### src/rtl/cdb_arbiter.sv
// rtl/cdb_arbiter.sv - round-robin arbiter sharing the common data bus between execution units
module cdb_arbiter #(
    parameter int N_SRC     = 3,
    parameter int PREG_W    = 7,
    parameter int XLEN      = 32,
    parameter int ROB_TAG_W = 6,
    parameter int SRC_W     = $clog2(N_SRC)
) (
    input  logic                        clk,
    input  logic                        rst,
    input  logic                        flush_i,
    input  logic [N_SRC-1:0]            req_valid_i,
    output logic [N_SRC-1:0]            req_ready_o,
    input  logic [N_SRC-1:0]            req_rd_used_i,
    input  logic [N_SRC*PREG_W-1:0]     req_tag_i,
    input  logic [N_SRC*XLEN-1:0]       req_data_i,
    input  logic [N_SRC*ROB_TAG_W-1:0]  req_rob_tag_i,
    output logic                        cdb_valid_o,
    output logic [PREG_W-1:0]           cdb_tag_o,
    output logic [XLEN-1:0]             cdb_data_o,
    output logic                        cpl_valid_o,
    output logic [ROB_TAG_W-1:0]        cpl_tag_o,
    output logic [SRC_W-1:0]            cpl_src_o
);

    logic [N_SRC-1:0]     hold_valid;
    logic [N_SRC-1:0]     hold_rd_used;
    logic [PREG_W-1:0]    hold_tag     [N_SRC];
    logic [XLEN-1:0]      hold_data    [N_SRC];
    logic [ROB_TAG_W-1:0] hold_rob_tag [N_SRC];

    logic [SRC_W-1:0]     rr_ptr;
    logic [SRC_W-1:0]     rr_next;
    logic [SRC_W-1:0]     grant_idx;
    logic                 grant_valid;
    logic [N_SRC-1:0]     grant;
    logic [N_SRC-1:0]     upper;
    logic [N_SRC-1:0]     fire;

    // Held entries at or above the round-robin pointer take precedence over wrapped ones.
    always_comb begin
        upper = '0;
        for (int i = 0; i < N_SRC; i++) begin
            upper[i] = hold_valid[i] && (SRC_W'(i) >= rr_ptr);
        end
    end

    always_comb begin
        grant_valid = |hold_valid;
        grant_idx   = '0;
        for (int i = N_SRC - 1; i >= 0; i--) begin
            if (hold_valid[i]) grant_idx = SRC_W'(i);
        end
        for (int i = N_SRC - 1; i >= 0; i--) begin
            if (upper[i]) grant_idx = SRC_W'(i);
        end
    end

    always_comb begin
        grant = '0;
        for (int i = 0; i < N_SRC; i++) begin
            grant[i] = grant_valid && (grant_idx == SRC_W'(i));
        end
    end

    assign rr_next     = (grant_idx == SRC_W'(N_SRC - 1)) ? '0 : grant_idx + 1'b1;
    // A draining entry frees its slot in the same cycle so a streaming unit never bubbles.
    assign req_ready_o = flush_i ? '0 : (~hold_valid | grant);
    assign fire        = req_valid_i & req_ready_o;

    always_ff @(posedge clk) begin
        if (rst) begin
            hold_valid  <= '0;
            rr_ptr      <= '0;
            cdb_valid_o <= 1'b0;
            cpl_valid_o <= 1'b0;
            cdb_tag_o   <= '0;
            cdb_data_o  <= '0;
            cpl_tag_o   <= '0;
            cpl_src_o   <= '0;
        end else if (flush_i) begin
            hold_valid  <= '0;
            cdb_valid_o <= 1'b0;
            cpl_valid_o <= 1'b0;
        end else begin
            cdb_valid_o <= grant_valid && hold_rd_used[grant_idx];
            cpl_valid_o <= grant_valid;
            if (grant_valid) begin
                rr_ptr     <= rr_next;
                cdb_tag_o  <= hold_tag[grant_idx];
                cdb_data_o <= hold_data[grant_idx];
                cpl_tag_o  <= hold_rob_tag[grant_idx];
                cpl_src_o  <= grant_idx;
            end
            hold_valid <= (hold_valid & ~grant) | fire;
        end
    end

    // Payload carries no reset; hold_valid alone qualifies it.
    always_ff @(posedge clk) begin
        for (int i = 0; i < N_SRC; i++) begin
            if (fire[i]) begin
                hold_rd_used[i] <= req_rd_used_i[i];
                hold_tag[i]     <= req_tag_i[i*PREG_W +: PREG_W];
                hold_data[i]    <= req_data_i[i*XLEN +: XLEN];
                hold_rob_tag[i] <= req_rob_tag_i[i*ROB_TAG_W +: ROB_TAG_W];
            end
        end
    end

endmodule

### config.mk
export PLATFORM = asap7
export DESIGN_NAME = cdb_arbiter
export DESIGN_NICKNAME = d
export VERILOG_FILES = /design/src/rtl/cdb_arbiter.sv
export SDC_FILE = /design/constraint.sdc
export NUM_CORES = 1
export LEC_CHECK = 0
export CAP_MARGIN = 20
export CORE_MARGIN = 1.5
export CORE_UTILIZATION = 52
export CORNER = BC
export DETAILED_ROUTE_END_ITERATION = 7
export DONT_BUFFER_PORTS = 1
export GPL_TIMING_DRIVEN = 0
export HOLD_SLACK_MARGIN = 15.0
export PLACE_DENSITY = 0.79
export SYNTH_ARGS = -nofsm -noshare
export SYNTH_HDL_FRONTEND = slang
export SYNTH_SLANG_ARGS = --single-unit
### constraint.sdc
# times in ps, capacitances in fF
create_clock -name clk -period 230 [get_ports clk]
set_clock_uncertainty 15 [all_clocks]
set_input_delay 34.5 -clock clk [delete_from_list [all_inputs] [get_ports clk]]
set_output_delay 34.5 -clock clk [all_outputs]
set_load 3 [all_outputs]
# Word-level counts from Yosys, hierarchy flattened
# Memory sizes are Yosys's and may differ from the RTL's. A register that Yosys moved wholly into a read port is not among the register bits.
# Cells that the tools add are included.
[classes] bitwise=7 reduce_logical=11 muxes=16 eq_ne=2 add_sub_neg=1 n_lt_le_gt_ge=4
[op_table] op="2-bit 2-to-1 mux" count=7
[op_table] op="1-bit logical AND" count=7
[op_table] op="1-bit 2-to-1 mux" count=7
[op_table] op="3-bit AND" count=2
[op_table] op="3-bit NOT" count=2
[op_table] op="3-bit OR" count=2
[op_table] op="1-bit by 2-bit >= comparator with 1-bit output, first input constant" count=2
[op_table] op="2-bit by 3-bit less-than comparator with 1-bit output, second input constant" count=1
[op_table] op="3-bit 2-to-1 mux" count=1
[op_table] op="3-bit OR reduction" count=1
[op_table] op="2-bit by 1-bit adder with 2-bit output, second input constant" count=1
[op_table] op="1-bit binary-select mux with 2-bit select" count=1
[op_table] op="2-bit by 1-bit equality test with 1-bit output, second input constant" count=1
[op_table] op="2-bit equality test, second input constant" count=1
[op_table] op="2-bit >= comparator, first input constant" count=1
[op_table] op="2-bit logical NOT" count=1
[op_table] op="2-bit AND reduction" count=1
[op_table] op="2-bit OR reduction" count=1
[op_table] op="1-bit NOT" count=1
[totals] inputBits=144 mem_bits_rw=135 memories=3 reg_bits=12 out_inout_bits=52
[memory_table] memory="hold_data" depth=3 width=32 read_ports=1 rd_ports_with_merged_regs=1 wr=3 line="29" rtl="logic [XLEN-1:0] hold_data [N_SRC];"
[memory_table] memory="hold_tag" depth=3 width=7 read_ports=1 rd_ports_with_merged_regs=1 wr=3 line="28" rtl="logic [PREG_W-1:0] hold_tag [N_SRC];"
[memory_table] memory="hold_rob_tag" depth=3 width=6 read_ports=1 rd_ports_with_merged_regs=1 wr=3 line="30" rtl="logic [ROB_TAG_W-1:0] hold_rob_tag [N_SRC];"

# Logic depth before layout (Yosys ltp)
# Gate-level depths: netlist (run 1).
[depth] ltp_word=13 mapped_depth=8 mapped_depth_nobuf=5

# Worst setup path before layout (run 1)
# Ideal clock, no wire load.
[synth_timing] path_kind="reg2reg" start="register, netlist name cpl_src_o[0]" end="memory hold_data[2][11]" synth_period_minus_slack_ps=212.4 path_stages_with_launch=7 path_buffers=1 required_ps=200.0 path_slack_ps=17.6 arrival_time_ps=182.3 cell_sequence="DFFHQNx1 > OR2x2 > OA211x2 > OA31x2 > NAND2x2 > BUFx2 > AO21x2"
[synth_rtl] item="to (decl)" line="29"

==> results of run 1 <==
-- cell families after synthesis --
| group | after synthesis | synth area share [%] |
|---|---|---|
| compound gates | 294 | 26.6 |
| simple gates | 209 | 15.9 |
| flops | 191 | 48.2 |
| buf+inv | 169 | 9.17 |
| xor+xnor | 1 | 0.139 |
-- stage by stage --
step	setup TNS, ps	util (%)
final	-367	76.6
after global routing	-964	76.6
after CTS	-148	65.6
after detailed placement	-72.3	54.8
after global placement	-158	54.8
after floorplan	0	-
-- worst paths after layout --
| check | from | to | slack (ps) | cells after the start |
|---|---|---|---|---|
| setup / recovery | cpl_src_o[0] | req_ready_o[2] | -28 | 5 |
| hold / removal | req_rob_tag_i[12] | hold_rob_tag[2][0] | -20 | 3 |
| setup reg to reg | cpl_src_o[0] | hold_data[1][15] | -11 | 10 |
| hold reg to reg | cpl_src_o[1] | cpl_src_o[1] | 26 | 1 |
-- worst max-delay path, delay by kind of cell (launching register included) --
| family | cells | cell delay (ps) |
|---|---|---|
| buf+inv | 2 | 27 |
| compound gates | 2 | 48 |
| simple gates | 1 | 20 |
| flops | 1 | 48 |
-- state kept, by name, summed over array words and instances, names as in the netlist --
signal	flops
hold_data	96
cdb_data_o	32
cdb_tag_o	7
hold_rob_tag	18
cpl_src_o	2
cdb_valid_o	1
rr_ptr	1
hold_rd_used	3
hold_tag	21
cpl_valid_o	1
cpl_tag_o	6
hold_valid	3
-- final cells by class --
cell class / count / area share (%)
Tap cell: 108 / 1.90
Clock inverter: 9 / 0.871
Clock buffer: 21 / 2.74
Inverter: 101 / 2.68
Timing Repair Buffer: 491 / 23.0
Buffer: 65 / 4.62
Multi-Input combinational cell: 504 / 30.6
Sequential cell: 191 / 33.6
-- per-layer routing --
layer / share of wire [%] / up-vias / global-route usage [%]
M1: - / 3896 / -
M2: 32 / 5468 / 23.4
M3: 51 / 819 / 21.8
M4: 11 / 156 / 4.57
M5: 5.1 / 2 / 3.24
M6: 0.054 / 0 / 0
M7: 0 / - / 0
-- power breakdown --
| group | leakage (nW) | switching [mW] | total [mW] | internal, mW |
|---|---|---|---|---|
| combinational | 64.4 | 0.341 | 0.778 | 0.436 |
| sequential | 30.2 | 0.117 | 1.59 | 1.47 |
| clock | 5.02 | 0.499 | 1.09 | 0.586 |
| total | 99.6 | 0.958 | 3.46 | 2.50 |
-- cell usage after synthesis (2+ instances only) --
master / number / share of area (%)
AOI21x1_ASAP7_75t_R: 41 / 4.1
NAND2x1_ASAP7_75t_R: 2 / 0.15
INVx1_ASAP7_75t_R: 100 / 3.8
OAI21x1_ASAP7_75t_R: 2 / 0.20
BUFx3_ASAP7_75t_R: 10 / 0.76
AO21x2_ASAP7_75t_R: 29 / 2.6
OA211x2_ASAP7_75t_R: 5 / 0.50
AO221x1_ASAP7_75t_R: 42 / 5.3
AND3x1_ASAP7_75t_R: 48 / 3.6
BUFx6f_ASAP7_75t_R: 12 / 1.5
AND2x2_ASAP7_75t_R: 54 / 4.1
AND4x1_ASAP7_75t_R: 2 / 0.18
AOI211x1_ASAP7_75t_R: 2 / 0.30
DFFHQNx1_ASAP7_75t_R: 191 / 48
OR2x2_ASAP7_75t_R: 3 / 0.23
NOR2x1_ASAP7_75t_R: 96 / 7.3
BUFx2_ASAP7_75t_R: 45 / 2.8
OA21x2_ASAP7_75t_R: 4 / 0.35
OAI22x1_ASAP7_75t_R: 4 / 0.50
AO21x1_ASAP7_75t_R: 163 / 12
-- layout by cell type, fill, tap and decap left out, drive strengths merged, types with 5 or more instances in the layout --
master,synthesis,final
AND2,54,54
AND3,48,48
AO21,192,192
AO221,42,42
AOI21,41,41
BUF,68,577
DFFHQN,191,191
INV,101,107
NOR2,96,96
OA211,5,5
-- what timing repair did --
action                     CTS  global route
resized for setup           23            90
setup endpoints to repair   23           137
hold endpoints to repair   161           150
gates cloned                 4            12
pin swaps                    2             1
setup buffers               15             6
hold buffers               205           250
==> results, run 1 <==
- The flow ran to the end, but the final reports show violations.
- The checks that failed: negative hold slack, negative setup slack.
- By startpoint and endpoint, the worst setup path is classified as reg2out.
- The via count of the first global-routing pass was ~8500.
- In the synthesized netlist the dominant register cell turns out to be DFFHQNx1_ASAP7_75t_R.
- Detailed placement ended at an HPWL of 1980 um.
- In this run the tool buffered the top-level ports with 0 buffer cells.
- The total count of hold-check failures in the final report was 94.
- Summing all non-filler instances in the final layout gives an area of 166 um^2.
- The placement-stage worst setup slack is -3.36 ps.
- In the final design database the tool counted around 1500 nets.
- The fraction of layout instances using a drive strength above 1 is 51.5%.
- The number of cells produced by synthesis is 864.
- The worst setup path is launched from a register.
- The net count after synthesis is 1008.
- The clock sink count is around 190.
- The finished layout holds 1490 standard cells, fillers aside.
- The layout overhead on the synthesized area is 43.4%.
- The synthesized design contains 191 register bits.
- The floorplan has 54 rows.
- The repair_antennas step left the layout with diodes totalling 0.
- Setup violations remaining at the end of the flow were counted as a little under 90.
- Including well taps, the total number of placed cells is 972.
- Entering global routing, the biggest net connects 17 pins.
- The number of vias per cell is 6.94.
- Max-cap violations in this run came to 0.
- For this design the static power due to leakage is 99.6 nW.
- TritonCTS created 17 clock buffers.
- The kind of end point of the critical path is a primary output.
- After synthesis the cells add up to 116 um^2.
- Across all layers, the routed design uses 10341 vias.
- The number of buffers between clock root and the deepest sink is 2.
- After synthesis, flip-flops and latches occupy roughly half of the total area.
- CTS placed an instance of BUFx4_ASAP7_75t_R at the clock tree root.
- The region available for standard cell placement spans between 200 and 250 um^2.
- The largest single stage delay on the critical path is between 40 and 50 ps.
- The first-pass GRT wire length is 4410 um.
- STA puts the critical path data required time at 181 ps.
- The critical path goes through OR2x2 > OA211x2 > OA31x2 > BUFx6f > BUFx12f.
- Across the whole layout, storage elements account for 55.7 um^2.
- The die covers 321 um^2.
- The tightest hold path in the finished design has a slack of -19.7 ps.
- The number of warnings printed during yosys synthesis is 4.
- The H-tree generated during clock tree synthesis spans 4 levels.
- Power spread over the standard cell area amounts to 20800 nW/um^2.
- The floorplan step set the die width to roughly 18 um.
- The max-slew headroom at the worst pin is 83.8%.
- After synthesis, the mean cell area works out to 0.134 um^2.
- The unique cell type count in the Yosys netlist is 29.
- At the end of routability-driven placement, the weighted congestion stood at between 0.5 and 0.6.
- The post-layout worst setup margin is -28.3 ps.
- The layout has approximately 890 filler cells.
- Summed over all nets, wire length on M4 after detailed routing comes to roughly 420 um.
- The routed wire length is around 3700 um.
- The leftover overflow at the end of global routing is 0.
- TritonCTS built the clock tree.
- The count of pins over their slew limit is 0.
- The worst-path cell with the longest stage delay is DFFHQNx2_ASAP7_75t_R.
- Data arrives at the worst endpoint at 209 ps.
- Total power for the finished layout comes to roughly 3.5 mW.
- The number of top-level design ports is 196.
- Across the VDD grid, the largest voltage drop is 9.94 mV.
- The proportion of synthesized flip-flops having asynchronous set or reset is 0%.
- The remaining antenna violation count is 0.
- After clock tree synthesis, the clock-pin slew on the worst setup and hold paths is roughly 15 ps.
- Along the worst path, the maximum fanout reaches 5.
- Setup repair after global routing could not meet its margin everywhere.
- The period utilization is 112%.
- The number of iterations in the first detailed-routing pass is 4.
- The detailed router put a total of 1200 um of wire on M2.
- The M3 wire length is 1910 um.
- The min-delay analysis places its worst path in the category in2reg.
- Measured along the y axis, the die boundary spans 17.9 um.
- After detailed placement, the total cell area comes to 119 um^2.
- For this run, design rule violations remaining after detail routing come to 0.
- For the finished layout, the period the worst path requires is 258 ps.
- For this run, the total global-route usage over all layers was measured as a little over a tenth.
- Timing would allow up to just under 4 GHz.
- At the pin with the least slew margin, the transition time is 51.8 ps.
- Clock latency on the worst-skew pair, taken at its later pin, is 65 ps.
- The multi-input gate area in the final layout is just over 50 um^2.
- Dividing the detail-routed wire length by the instance count gives between 2 and 3 um.
- The initial utilization of the core area, before any placement, comes to a little over half.
- The starting DRC count in detailed routing is 194.
No activity file was read; power rests on OpenSTA's default activity.
==> run 2, diff against run 1 <==
--- a/config.mk
+++ b/config.mk
@@ -5,15 +5,15 @@
 export SDC_FILE = /design/constraint.sdc
 export NUM_CORES = 1
 export LEC_CHECK = 0
+export BUFFER_PORTS_ARGS = -buffer_cell BUFx3_ASAP7_75t_R
 export CAP_MARGIN = 20
 export CORE_MARGIN = 1.5
 export CORE_UTILIZATION = 52
 export CORNER = BC
 export DETAILED_ROUTE_END_ITERATION = 7
-export DONT_BUFFER_PORTS = 1
 export GPL_TIMING_DRIVEN = 0
 export HOLD_SLACK_MARGIN = 15.0
-export PLACE_DENSITY = 0.79
+export PLACE_DENSITY = 0.87
 export SYNTH_ARGS = -nofsm -noshare
 export SYNTH_HDL_FRONTEND = slang
 export SYNTH_SLANG_ARGS = --single-unit
==> run 2 against run 1 <==
  * The flow still finishes with violations (negative hold slack, negative setup slack)
  * Routed wire length increased by 16%
  * Cell area increased by 14%
  * Count of clock-buffer cells in the layout decreased by 3
  * Critical endpoint unchanged
  * Hold slack improved by 12 ps
  * Via count increased by 17%
  * Global-route usage increased by 0.76 points
  * Largest power group unchanged
  * Flip-flop and latch count unchanged
==> results, run 2 (same netlist as run 1, synthesis figures left out) <==
- The signal on the critical path passes through OR2x2 > OA211x2 > OA31x2 > BUFx6f > BUFx12f > BUFx6f.
- The via count of the first global-routing pass is between 9000 and 10000.
- Entering global routing, the biggest net connects 19 pins.
- The min-delay analysis places its worst path in the category in2reg.
- The post-layout worst setup margin is -44.2 ps.
- The flip-flop count of the largest register, all copies and words added is 96.
- The nature of the critical path startpoint is a register.
- The number of violations of the max-capacitance limit is 0.
- The fraction of layout instances using a drive strength above 1 is 60.3%.
- In the layout the commonest cells are 568 x BUFx2_ASAP7_75t_R, 213 x BUFx3_ASAP7_75t_R, 190 x DFFHQNx1_ASAP7_75t_R.
- After filler insertion, the fill cell instance count of the layout stands at 698.
- The buffer and inverter count on the worst path is 3.
- The max-slew headroom at the worst pin is 83.0%.
- The checks that failed: negative hold slack, negative setup slack.
- The kind of critical path is reg2out.
- Once layout is complete, the utilization of the core stands at 87.0%.
- After routing the design area is about 190 um^2.
- The die footprint is 321 um^2.
- Routability-driven placement finished with a final weighted congestion of 0.552.
- Once detailed placement completed, the half-perimeter wirelength came to ~2100 um.
- In the global route stage, overall resource usage came out at 11.6%.
- The flow ran to the end, but the final reports show violations.
- The required time of the critical path is around 180 ps.
- The first global-routing pass estimated 4800 um of wire.
- Across all layers, the routed design uses 12057 vias.
- Setup total negative slack on the finished layout was measured at -1310 ps.
- Setup violations remaining at the end of the flow were counted as 102.
- The worst path uses 119% of the clock period.
- The layout overhead on the synthesized area is 62.9%.
- The core area is 217 um^2.
- The final antenna diode count is 0.
- The final layout contains between 1500 and 2000 nets.
- The die is 17.9 um wide.
- In this run the worst path has a maximum fanout of 5.
- Counting stages on the worst path, the most repeated cell is BUFx6f_ASAP7_75t_R.
- Setup repair after global routing could not meet its margin everywhere.
- Summed over all cells, the static leakage comes to 115 nW.
- Dividing the detail-routed via count by the number of cells gives 6.87.
- The y dimension of the die is 17.9 um.
- For this run, the slowest stage of the critical path takes around 51 ps.
- More flip-flops sit in one register than any other, and that register is hold_data.
- The port buffer count is 195.
- The remaining antenna violation count is 0.
- VDD sags by at most 8.89 mV.
- The smallest hold slack is -7.58 ps.
- The routed length per placed instance is 2.47 um.
- The largest registers in the layout are hold_data: 96 flops, cdb_data_o: 32 flops, hold_tag: 21 flops.
- For the pin with the worst max-slew slack, the measured transition is 54.4 ps.
- The total count of hold-check failures in the final report is 8.
- The routed design has 4340 um of wire.
- The maximum level of the CTS H-tree is 4.
- The count of pins over their slew limit is 0.
- The number of iterations in the first detailed-routing pass is 4.
- The clock-pin slew reported for the worst setup and hold paths after clock tree synthesis is 15 ps.
- Summing all placed instances gives a cell area of 136 um^2.
- The leftover overflow at the end of global routing is 0.
- In the routed design, unresolved DRC markers number 0.
- The arrival time reported for the critical path endpoint is 225 ps.
- The starting DRC count in detailed routing is 173.
- The initial cell density of the core is 53.4%.
- The master cell of the clock root buffer is BUFx4_ASAP7_75t_R.
- The source-to-sink clock delay at the later pin of the worst-skew pair is 65 ps.
- In this run the power density over the cells is 19100 nW/um^2.
- The number of buffers between clock root and the deepest sink is 2.
- The routed design could run at a clock period as short as 274 ps.
- The number of top-level design ports is around 200.
- The clock sink count is 191.
- The library cell used most frequently in the layout, excluding fill and tap cells, is BUFx2_ASAP7_75t_R.
- STA classifies the critical path endpoint as a primary output.
- The maximum achievable frequency is 3.65 GHz.
- The CTS tree is done.
- The floorplan has 54 rows.
- The total clock buffers created by CTS is 17.
- The largest individual stage delay along the critical path comes from the cell DFFHQNx2_ASAP7_75t_R.
- The critical path's top delay family is flip-flops.
## run 2: cell types whose count changed in the layout (fill, tap and decap cells not counted), moves of 3 or more
cell | before | now
INVx5_ASAP7_75t_R | 0 | 4
NOR2x1_ASAP7_75t_R | 71 | 55
BUFx12f_ASAP7_75t_R | 15 | 10
BUFx3_ASAP7_75t_R | 27 | 213
CKINVDCx6p67_ASAP7_75t_R | 0 | 3
NOR2x2_ASAP7_75t_R | 25 | 41
BUFx2_ASAP7_75t_R | 484 | 568
BUFx6f_ASAP7_75t_R | 22 | 28
BUFx4f_ASAP7_75t_R | 8 | 2
INVx3_ASAP7_75t_R | 5 | 2
## run 2: final cells by class
type                       count  area (um^2)  area share, %
timing repair buffer         753         59.5           31.6
sequential                   191         55.7           29.6
multi-input combinational    504         51.7           27.4
buffer                        68         7.51           3.99
inverter                     101         4.45           2.36
clock buffer                  18         3.81           2.02
tap                          108         3.15           1.67
clock inverter                13         2.51           1.33
## run 2: what timing repair did
| item | 4_1_cts | 5_1_grt |
|---|---|---|
| setup buffers | 8 | 6 |
| gates cloned | 0 | 10 |
| gates resized for setup | 22 | 89 |
| hold endpoints to repair | 154 | 154 |
| setup endpoints to repair | 12 | 122 |
| hold buffers | 242 | 294 |
| pin swaps | 3 | 1 |
## run 2: per-layer routing
| metal | global-route usage [%] | wire (um) | vias to the layer above |
|---|---|---|---|
| M3 | 23.8 | 2290 | 1157 |
| M4 | 4.72 | 578 | 201 |
| M2 | 24.9 | 1250 | 6272 |
| M7 | 0 | 0 | - |
| M6 | 0 | 0 | 0 |
| M5 | 3.15 | 220 | 0 |
| M1 | - | - | 4427 |
## run 2: path summary, 6_finish.rpt
path	depth (start not counted)	end	start	slack [ps]
worst max-delay path	6	req_ready_o[2]	cpl_src_o[0]	-44
worst min-delay path	4	hold_data[0][27]	req_data_i[27]	-8
worst max register to register	9	cdb_data_o[13]	cpl_src_o[0]	-26
worst min register to register	1	cpl_src_o[1]	cpl_src_o[1]	26
## run 2: through the flow
step	worst slack [ps]	cells	total power, mW
floorplan	17.6	864	2.07
global placement	-1.70	1167	2.23
detailed placement	-0.973	1167	2.24
CTS	-42.0	1448	3.36
global route	-48.8	1756	3.66
finish	-44.2	1756	3.60
## run 2: worst min-delay path, delay by kind of cell
| family | cells | cell delay [ps] |
|---|---|---|
| buffers and inverters | 3 | 34 |
| AO/OA/AOI/OAI | 1 | 14 |
## run 2: power by group
| part | switching [mW] | internal (mW) | total (mW) |
|---|---|---|---|
| sequential | 0.130 | 1.47 | 1.60 |
| clock | 0.551 | 0.519 | 1.07 |
| combinational | 0.386 | 0.544 | 0.930 |
| total | 1.07 | 2.54 | 3.60 |
